### src/rtl/temp_averager.sv
// Temperature averager: 8-sample sliding-window mean plus running min/max,
// sampling c_data once every SAMPLE_DIV clock cycles.
module temp_averager #(
    parameter int unsigned SAMPLE_DIV = 10000000
) (
    input  logic       CLK100MHZ,
    input  logic       rst,
    input  logic [7:0] c_data,
    input  logic       clear,
    output logic [7:0] avg_data,
    output logic [7:0] min_data,
    output logic [7:0] max_data,
    output logic       avg_valid,
    output logic       sample_strobe,
    output logic [3:0] fill_count
);

    localparam int unsigned CW = 24;
    localparam logic [CW-1:0] TC = CW'(SAMPLE_DIV - 1);

    logic [CW-1:0] tick_cnt;
    logic [2:0]    wr_ptr;
    logic [10:0]   sum;
    logic [7:0]    sample_buf [8];

    logic          tick;
    logic          full;
    logic [7:0]    evicted;
    logic [10:0]   sum_next;
    logic [3:0]    fill_next;

    assign tick      = (tick_cnt == TC);
    assign full      = (fill_count == 4'd8);
    // Oldest sample leaves the window only once it is full
    assign evicted   = full ? sample_buf[wr_ptr] : 8'h00;
    assign sum_next  = sum + {3'b000, c_data} - {3'b000, evicted};
    assign fill_next = full ? 4'd8 : fill_count + 4'd1;

    always_ff @(posedge CLK100MHZ or posedge rst) begin
        if (rst) begin
            tick_cnt      <= '0;
            wr_ptr        <= '0;
            sum           <= '0;
            fill_count    <= '0;
            avg_data      <= 8'h00;
            avg_valid     <= 1'b0;
            min_data      <= 8'hFF;
            max_data      <= 8'h00;
            sample_strobe <= 1'b0;
        end else if (clear) begin
            tick_cnt      <= '0;
            wr_ptr        <= '0;
            sum           <= '0;
            fill_count    <= '0;
            avg_data      <= 8'h00;
            avg_valid     <= 1'b0;
            min_data      <= 8'hFF;
            max_data      <= 8'h00;
            sample_strobe <= 1'b0;
        end else begin
            tick_cnt      <= tick ? '0 : tick_cnt + CW'(1);
            sample_strobe <= tick;
            if (tick) begin
                wr_ptr     <= wr_ptr + 3'd1;
                sum        <= sum_next;
                fill_count <= fill_next;
                avg_valid  <= (fill_next == 4'd8);
                avg_data   <= (fill_next == 4'd8) ? sum_next[10:3] : 8'h00;
                if (fill_count == 4'd0) begin
                    min_data <= c_data;
                    max_data <= c_data;
                end else begin
                    if (c_data < min_data) min_data <= c_data;
                    if (c_data > max_data) max_data <= c_data;
                end
            end
        end
    end

    // Buffer needs no reset: slots are only read after being written
    always_ff @(posedge CLK100MHZ) begin
        if (tick && !clear) sample_buf[wr_ptr] <= c_data;
    end

endmodule
### config.mk
export PLATFORM = asap7
export DESIGN_NAME = temp_averager
export DESIGN_NICKNAME = d
export VERILOG_FILES = /design/src/rtl/temp_averager.sv
export SDC_FILE = /design/constraint.sdc
export NUM_CORES = 1
export LEC_CHECK = 0
export ABC_AREA = 1
export BUFFER_PORTS_ARGS = -buffer_cell BUFx2_ASAP7_75t_R
export CAP_MARGIN = 5
export CORE_MARGIN = 1
export CORE_UTILIZATION = 45
export CORNER = TC
export DETAILED_ROUTE_END_ITERATION = 8
export GPL_TIMING_DRIVEN = 0
export PLACE_DENSITY = 0.74
export SYNTH_ARGS = -nofsm -noshare
export SYNTH_HDL_FRONTEND = slang
export SYNTH_SLANG_ARGS = --single-unit
export TNS_END_PERCENT = 100
### constraint.sdc
# times in ps, capacitances in fF
create_clock -name CLK100MHZ -period 570 [get_ports CLK100MHZ]
set_input_delay 57 -clock CLK100MHZ [delete_from_list [all_inputs] [get_ports CLK100MHZ]]
set_output_delay 57 -clock CLK100MHZ [all_outputs]
set_load 2 [all_outputs]
### Word-level counts from Yosys, hierarchy flattened

Memory sizes are Yosys's and may differ from the RTL's.
Index checks and enable logic that the tools add are counted.

| word-level totals | value |
|---|---|
| RAM bits | 64 |
| logic and storage cells | 54 |
| memories | 1 |
| output and inout port bits | 30 |
| bits in registers | 68 |
| bits of input ports | 11 |

| cells by class | value |
|---|---|
| order comparisons | 2 |
| multiplexer cells | 26 |
| reduce and logical (&&, ||, !) cells | 8 |
| add/subtract/negate cells | 5 |
| eq/ne operators | 3 |

Memories:

| name | words | width | read ports | clocked after Yosys merged registers in | write ports | line | text |
|---|---|---|---|---|---|---|---|
| sample_buf | 8 | 8 | 1 | 0 | 1 | 24 | `logic [7:0] sample_buf [8];` |

Operator list:

| kind | number |
|---|---|
| $mux 8 | 12 |
| $mux 24 | 2 |
| $add 24x1->24 const B | 1 |
| $eq 24x24->1 const B | 1 |
| $mux 11 | 2 |
| $mux 4 | 3 |
| $add 11x8->11 | 1 |
| $sub 11x8->11 | 1 |
| $eq 4x4->1 const B | 2 |
| $gt 8x8->1 | 1 |
| $lt 8x8->1 | 1 |
| $mux 3 | 2 |
| $reduce_bool 3->1 | 2 |
| $mux 1 | 5 |
| $add 4x1->4 const B | 1 |
| $logic_not 4->1 | 1 |
| $reduce_and 2->1 | 2 |
| $add 3x1->3 const B | 1 |
| $reduce_bool 2->1 | 1 |
| $logic_and 1x1->1 | 1 |
| $logic_not 1->1 | 1 |

### Longest topological paths before layout

Gate-level depths: netlist (run 1).

| depth | value |
|---|---|
| depth after elaboration | 6 |
| mapped depth | 19 |
| depth with buffers taken out | 18 |

### Worst setup path before layout (run 1)

No wires, ideal clock.

| path | value |
|---|---|
| path type | flip-flop to flip-flop |
| start | reg wr_ptr[0] |
| end | reg avg_data[5] |
| slack | 16.7 ps |
| required time | 544.5 ps |
| cell stages (with the launch flop) | 18 |
| library setup time | 25.5 ps |
| period minus slack after synthesis | 553.3 ps |
| buffers on the path | 1 |
| data arrival time | 527.7 ps |
| path through | DFFASRHQNx1 -> INVx3 -> BUFx2 -> AO21x1 -> AO21x1 -> OA21x2 -> OA211x2 -> AO21x1 -> FAx1 -> INVx1 -> FAx1 -> OAI21x1 -> AO21x1 -> NAND2x1 -> OR3x1 -> NAND2x1 -> XNOR2x2 -> OAI22x1 |

| between the ends | value |
|---|---|
| cells in the longest elaborated chain, start to end | 6 |

RTL lines:

| what | line | text |
|---|---|---|
| start: declaration | 22 | `logic [2:0] wr_ptr;` |
| start signal: assignment | 64 | `wr_ptr <= wr_ptr + 3'd1;` |
| $mem_v2 8x8 | - |  |
| $mux 8 | 35 | `assign evicted = full ? sample_buf[wr_ptr] : 8'h00;` |
| $sub 11x8->11 | 36 | `assign sum_next = sum + {3'b000, c_data} - {3'b000, evicted};` |
| $mux 8 | 68 | `avg_data <= (fill_next == 4'd8) ? sum_next[10:3] : 8'h00;` |
| $mux 8 | 63 | `if (tick) begin` |
| $mux 8 | 50 | `end else if (clear) begin` |
| end signal: assignment | 68 |  |
| end: declaration | 10 | `output logic [7:0] avg_data,` |

Every way passes these cells. The select of a mux whose other input is x is not followed.
A chain may end at the register's enable or synchronous reset.

### Worst setup path in the final report (run 1)

Ends and elaborated chain as after synthesis.

==> results.sh, run 1 <==
export IMPL_fill_cells=1168
export IMPL_yosys_cell_types_count=46
export IMPL_grt_pass1_vias=6439
export IMPL_place_congestion=0.574
export IMPL_drtIter0Drc=181
export IMPL_syn_cell_area_sq_um=105
export IMPL_clock_sinks=132
export IMPL_synthAdderAreaFrac=0.0180
export IMPL_syn_area_per_cell_sq_um=0.134
export IMPL_htreeDepth=4
export IMPL_fmax_mhz=1790
export IMPL_start_util=0.457
export IMPL_clk_pin_slew_ps=15
export IMPL_nets=964
export IMPL_yosys_area_share_simple=0.231
export IMPL_setup_viol=0
export IMPL_multi_input_area_sq_um=52.3
export IMPL_vias=7223
export IMPL_worstRegToRegCells=15
export IMPL_end_kind="flop"
export IMPL_routedWlPerCell_microns=1.95
export IMPL_route_detailed_drc=0
export IMPL_status="completed"
export IMPL_setup_ws_ps=11.4
export IMPL_layout_drive_gt1_share=0.269
export IMPL_syn_inst=786
export IMPL_portBuffers=40
export IMPL_diodes=0
export IMPL_finalHoldViolCount=0
export IMPL_power_density_mw_per_mm2=4530
export IMPL_slowest_stage="FAx1"
export IMPL_grt_max_degree=31
export IMPL_drt_wl_total_microns=2090
export IMPL_cts_tree="done"
export IMPL_core_sq_um=230
export IMPL_dpl_cell_area_sq_um=115
export IMPL_cts_buffers=17
export IMPL_p_leak_nw=109
export IMPL_hold_class="input pin to asynchronous set/reset pin"
export IMPL_cts_root_buf="BUFx4"
export IMPL_rsz0062_at_grt="true"
export IMPL_worstPathArrival_ps=615
export IMPL_maxCapViolCount=0
export IMPL_synth_compound_area_share=0.218
export IMPL_cp_required_ps=627
export IMPL_final_cell_mix="INVx1, NOR2x1, AO21x1, BUFx2"
export IMPL_cp_slowest_stage_delay_ps=74
export IMPL_start_kind="flop"
export IMPL_grt_usage=0.0857
export IMPL_max_slew_worst_pin_slew_ps=107
export IMPL_dieArea_sq_um=299
export IMPL_holdWs_ps=7.20
export IMPL_yosysWarnings=1
export IMPL_grt_pass1_wl_microns=3270
export IMPL_final_common_cell="INVx1"
export IMPL_die_y_microns=17.3
export IMPL_core_rowCount=56
export IMPL_synth_xor_area_share=0.0277
export IMPL_cp_cell_sequence="BUFx3, BUFx12f, AND2x2, INVx1, OA22x2, OA211x2, AO21x1, FAx1, XOR2x2, AO21x1, NAND2x1, OR3x1, NAND2x1, XNOR2x2, OAI22x1"
export IMPL_grt_overflow=0
export IMPL_register_area_sq_um=44.4
export IMPL_dr_pass1_iters=4
export IMPL_vias_per_cell=6.75
export IMPL_tns_ps=0
export IMPL_synth_seq_cells=132
export IMPL_synth_comb_area_leader="simple AND/OR/NAND/NOR gates"
export IMPL_power_total_uw=559
export IMPL_post_place_ws_ps=-33.8
export IMPL_clk_path_buf_depth=2
export IMPL_finalClockSkew_ps=5.43
export IMPL_vdd_drop_max_mv=2.10
export IMPL_post_route_min_period_ps=559
export IMPL_die_w_microns=17.3
export IMPL_synthArstFlopShare=0.515
export IMPL_design_area_sq_um=123
export IMPL_maxSlewHeadroom=0.666
export IMPL_worstSetupPathType="flop to flop"
export IMPL_post_route_period_util=0.980
export IMPL_cp_max_fo=8
export IMPL_post_dp_hpwl_microns=1550
export IMPL_area_growth_synth_to_final_pct=17.3
export IMPL_synth_flop_cell="DFFASRHQNx1"
export IMPL_slew_violations=0
export IMPL_ant_nets=0
export IMPL_ios=41
export IMPL_clock_latency_ps=83
export IMPL_yosysSeqAreaShare=0.422
==> critical path, delay by kind of cell (launching register included) <==
| family | cells | cell delay, ps |
|---|---|---|
| adders and majority gates | 1 | 74 |
| buffers and inverters | 3 | 70 |
| xor gates and xnor gates | 2 | 92 |
| and+or+nand+nor | 4 | 93 |
| DFF | 1 | 67 |
| AOI/OAI and AO/OA | 5 | 132 |
==> cell type report <==
| type | instances | share of cell area |
|---|---|---|
| buffer | 35 | 0.0279 |
| clock buffer | 26 | 0.0383 |
| clock inverter | 6 | 0.00378 |
| inverter | 122 | 0.0459 |
| multi-input combinational | 496 | 0.423 |
| sequential | 132 | 0.360 |
| tap | 112 | 0.0264 |
| tie | 68 | 0.0241 |
| timing repair buffer | 73 | 0.0505 |
==> synthesized netlist by cell type, types with 5 or more instances <==
library cell / number / area (sq um)
INVx1: 114 / 4.99
OR4x1: 5 / 0.510
NAND3x1: 5 / 0.802
AO22x1: 8 / 1.05
NAND2x2: 8 / 1.17
AOI22x1: 13 / 1.90
AO21x1: 92 / 8.05
DFFASRHQNx1: 68 / 25.8
AND4x1: 5 / 0.510
NOR2x2: 7 / 1.02
OA211x2: 11 / 1.28
OR2x2: 5 / 0.437
BUFx2: 27 / 1.97
XOR2x2: 12 / 1.92
DFFHQNx1: 64 / 18.7
NAND2x1: 56 / 4.90
AND3x1: 24 / 2.10
OAI21x1: 28 / 3.27
OAI22x1: 8 / 1.17
AND2x2: 19 / 1.66
FAx1: 8 / 1.63
AO32x1: 5 / 0.583
AOI21x1: 12 / 1.40
NOR2x1: 97 / 8.49
OA21x2: 17 / 1.74
OR3x1: 20 / 1.75
OA22x2: 8 / 1.17
==> where the power goes <==
| group | total (mW) | leakage [nW] | switching (mW) | internal (mW) |
|---|---|---|---|---|
| sequential | 0.222 | 23.8 | 0.00175 | 0.220 |
| combinational | 0.0558 | 77.3 | 0.0339 | 0.0218 |
| clock | 0.282 | 7.38 | 0.111 | 0.171 |
==> state kept, by name (all words and copies together), names as in the netlist <==
name and count:
avg_valid 1, sample_buf 64, min_data 8, wr_ptr 3
fill_count 4, avg_data 8, sum 11, max_data 8
tick_cnt 24, sample_strobe 1
==> repair_timing <==
action,CTS,global route
setup endpoints to repair,4,4
endpoints found under the hold margin,19,0
hold buffers,2,0
gates resized for setup,4,18
setup buffers,4,25
pin swaps,3,13
==> metal layers <==
layer	GRT usage	routed length (microns)
M2	0.214	843
M3	0.167	1010
M4	0.0176	193
M5	0.0210	39
M6	0	0
M7	0	0
==> logic make-up after synthesis <==
| kind of cell | Yosys count |
|---|---|
| AO/OA/AOI/OAI | 210 |
| buffers and inverters | 157 |
| XOR/XNOR | 18 |
| AND/OR/NAND/NOR | 258 |
| adder cells (fa/ha/maj) | 10 |
| flip-flops | 132 |
| other | 1 |
==> stage by stage <==
step | std cells | util
final | 1070 | 0.536
after global routing | 1070 | 0.536
after CTS | 1045 | 0.525
after detailed placement | 1007 | 0.499
after global placement | 1005 | 0.497
after floorplan | 853 | -
==> path summary, 6_finish.rpt <==
kind	from	to	slack (ps)
max reg2reg	wr_ptr[0]	avg_data[5]	11
max in group asynchronous	rst	min_data[0]	431
min in group CLK100MHZ	c_data[2]	min_data[2]	11
min	rst	avg_data[7]	7
min reg2reg	sum[1]	sum[1]	56
max	wr_ptr[0]	avg_data[5]	11
No activity file was read; power rests on OpenSTA's default activity.
==> run 2: changes to the inputs <==
RECOVER_POWER = 25   (was not set)
==> results.sh, run 2 (same netlist as run 1, synthesis figures left out) <==
export IMPL_end_kind="flop"
export IMPL_grt_pass1_wl_microns=3270
export IMPL_hold_class="input pin to flop"
export IMPL_core_sq_um=230
export IMPL_reg2reg_from="wr_ptr[0]"
export IMPL_cts_tree="done"
export IMPL_r2r_end="avg_data[5]"
export IMPL_final_cells=1070
export IMPL_route_detailed_drc=0
export IMPL_clock_latency_ps=83
export IMPL_area_growth_synth_to_final_pct=16.9
export IMPL_finalHoldViolCount=0
export IMPL_clk_pin_slew_ps=14
export IMPL_vias_per_cell=6.78
export IMPL_post_route_min_period_ps=557
export IMPL_routedWlPerCell_microns=1.95
export IMPL_crit_family="compound AO/OA/AOI/OAI gates"
export IMPL_cp_required_ps=627
export IMPL_die_y_microns=17.3
export IMPL_cp_cell_sequence="BUFx3, BUFx12f, AND2x2, INVx1, OA22x2, OA211x2, AO21x1, FAx1, XOR2x2, AO21x1, NAND2x1, OR3x1, NAND2x1, XNOR2x2, OAI22x1"
export IMPL_reg_top3="sample_buf: 64 flops, tick_cnt: 24 flops, sum: 11 flops"
export IMPL_final_util=0.534
export IMPL_holdPathEnd="min_data[2]"
export IMPL_dieArea_sq_um=299
export IMPL_place_congestion=0.574
export IMPL_holdCritStartpoint="c_data[2]"
export IMPL_htreeDepth=4
export IMPL_rsz0062_at_grt="true"
export IMPL_p_leak_nw=108
export IMPL_status="completed"
export IMPL_slowest_stage="FAx1"
export IMPL_worstPathArrival_ps=614
export IMPL_worstRegToRegCells=15
export IMPL_ios=41
export IMPL_die_w_microns=17.3
export IMPL_ant_nets=0
export IMPL_min_path_cells=3
export IMPL_place_inst=1007
export IMPL_vdd_drop_max_mv=2.10
export IMPL_slew_violations=0
export IMPL_cp_max_fo=8
export IMPL_grt_max_degree=31
export IMPL_register_area_sq_um=44.4
export IMPL_cp_num_buf_inv=3
export IMPL_fmax_mhz=1800
export IMPL_fill_cells=1170
export IMPL_start_kind="flop"
export IMPL_drtIter0Drc=192
export IMPL_design_area_sq_um=123
export IMPL_core_rowCount=56
export IMPL_setup_viol=0
export IMPL_grt_usage=0.0857
export IMPL_dpl_cell_area_sq_um=115
export IMPL_diodes=0
export IMPL_drt_wl_total_microns=2090
export IMPL_worstSetupPathType="flop to flop"
export IMPL_clock_sinks=132
export IMPL_reg2reg_slack_ps=13
export IMPL_maxCapViolCount=0
export IMPL_tns_ps=0
export IMPL_portBuffers=40
export IMPL_start_util=0.457
export IMPL_nets=964
export IMPL_top_register="sample_buf"
export IMPL_cts_buffers=17
export IMPL_maxSlewHeadroom=0.511
export IMPL_largest_reg_flops=64
export IMPL_final_cell_mix="INVx1, NOR2x1, AO21x1, BUFx2"
export IMPL_clk_path_buf_depth=2
export IMPL_cts_root_buf="BUFx4"
export IMPL_multi_input_area_sq_um=52.3
export IMPL_grt_pass1_vias=6439
export IMPL_cp_slowest_stage_delay_ps=74
export IMPL_post_route_period_util=0.977
export IMPL_grt_overflow=0
export IMPL_max_slew_worst_pin_slew_ps=157
export IMPL_dr_pass1_iters=4
export IMPL_finalClockSkew_ps=5.53
export IMPL_final_common_cell="INVx1"
export IMPL_power_density_mw_per_mm2=4530
export IMPL_layout_drive_gt1_share=0.268
export IMPL_post_dp_hpwl_microns=1550
export IMPL_vias=7251
==> run 2: per-stage QoR <==
stage                     hold slack [ps]  total power, mW  worst slack [ps]
after CTS                            6.23            0.559              1.23
after global routing                 8.96            0.570             -2.77
after detailed placement             56.4            0.281             -33.8
after global placement               55.6            0.279             -31.3
final                                10.9            0.558              13.0
after floorplan                      52.5            0.270              16.7
==> run 2: worst min-delay path, cell delays in order <==
cell and delay (ps):
BUFx2 22, INVx1 16, AOI22x1 11
==> run 2: worst max-delay path by stage <==
stage                         start  cells past startpoint          end
after floorplan           wr_ptr[0]                     17  avg_data[5]
final                     wr_ptr[0]                     15  avg_data[5]
after detailed placement  wr_ptr[0]                     18  avg_data[5]
after global placement    wr_ptr[0]                     18  avg_data[5]
after global routing      wr_ptr[1]                     15       sum[8]
after CTS                 wr_ptr[0]                     18       sum[8]
==> run 2: repair_timing <==
action	4_1_cts	5_1_grt
gates cloned	0	0
setup buffers	4	25
endpoints found under the hold margin	19	0
pin swaps	3	13
gates resized for setup	4	18
setup endpoints to repair	4	4
hold buffers	2	0
==> run 2: routing by layer <==
layer / routed length, microns / global-route usage / vias up
M1: - / - / 2798
M7: 0 / 0 / -
M6: 0 / 0 / 0
M3: 1010 / 0.167 / 413
M5: 39 / 0.0210 / 0
M4: 193 / 0.0176 / 42
M2: 845 / 0.214 / 3998
==> run 2: power breakdown <==
| part | switching (mW) | internal [mW] | total (mW) |
|---|---|---|---|
| Clock | 0.111 | 0.171 | 0.281 |
| Combinational | 0.0338 | 0.0207 | 0.0546 |
| Sequential | 0.00175 | 0.220 | 0.222 |
| Total | 0.146 | 0.411 | 0.558 |
==> run 2: layout make-up <==
class | count | area share
plain buffers | 35 | 0.0280
clock buffers | 26 | 0.0384
clock inverters | 6 | 0.00379
inverters | 122 | 0.0460
multi-input cells | 496 | 0.425
flip-flops and latches | 132 | 0.361
well taps | 112 | 0.0266
tie cells | 68 | 0.0242
repair buffers | 73 | 0.0467
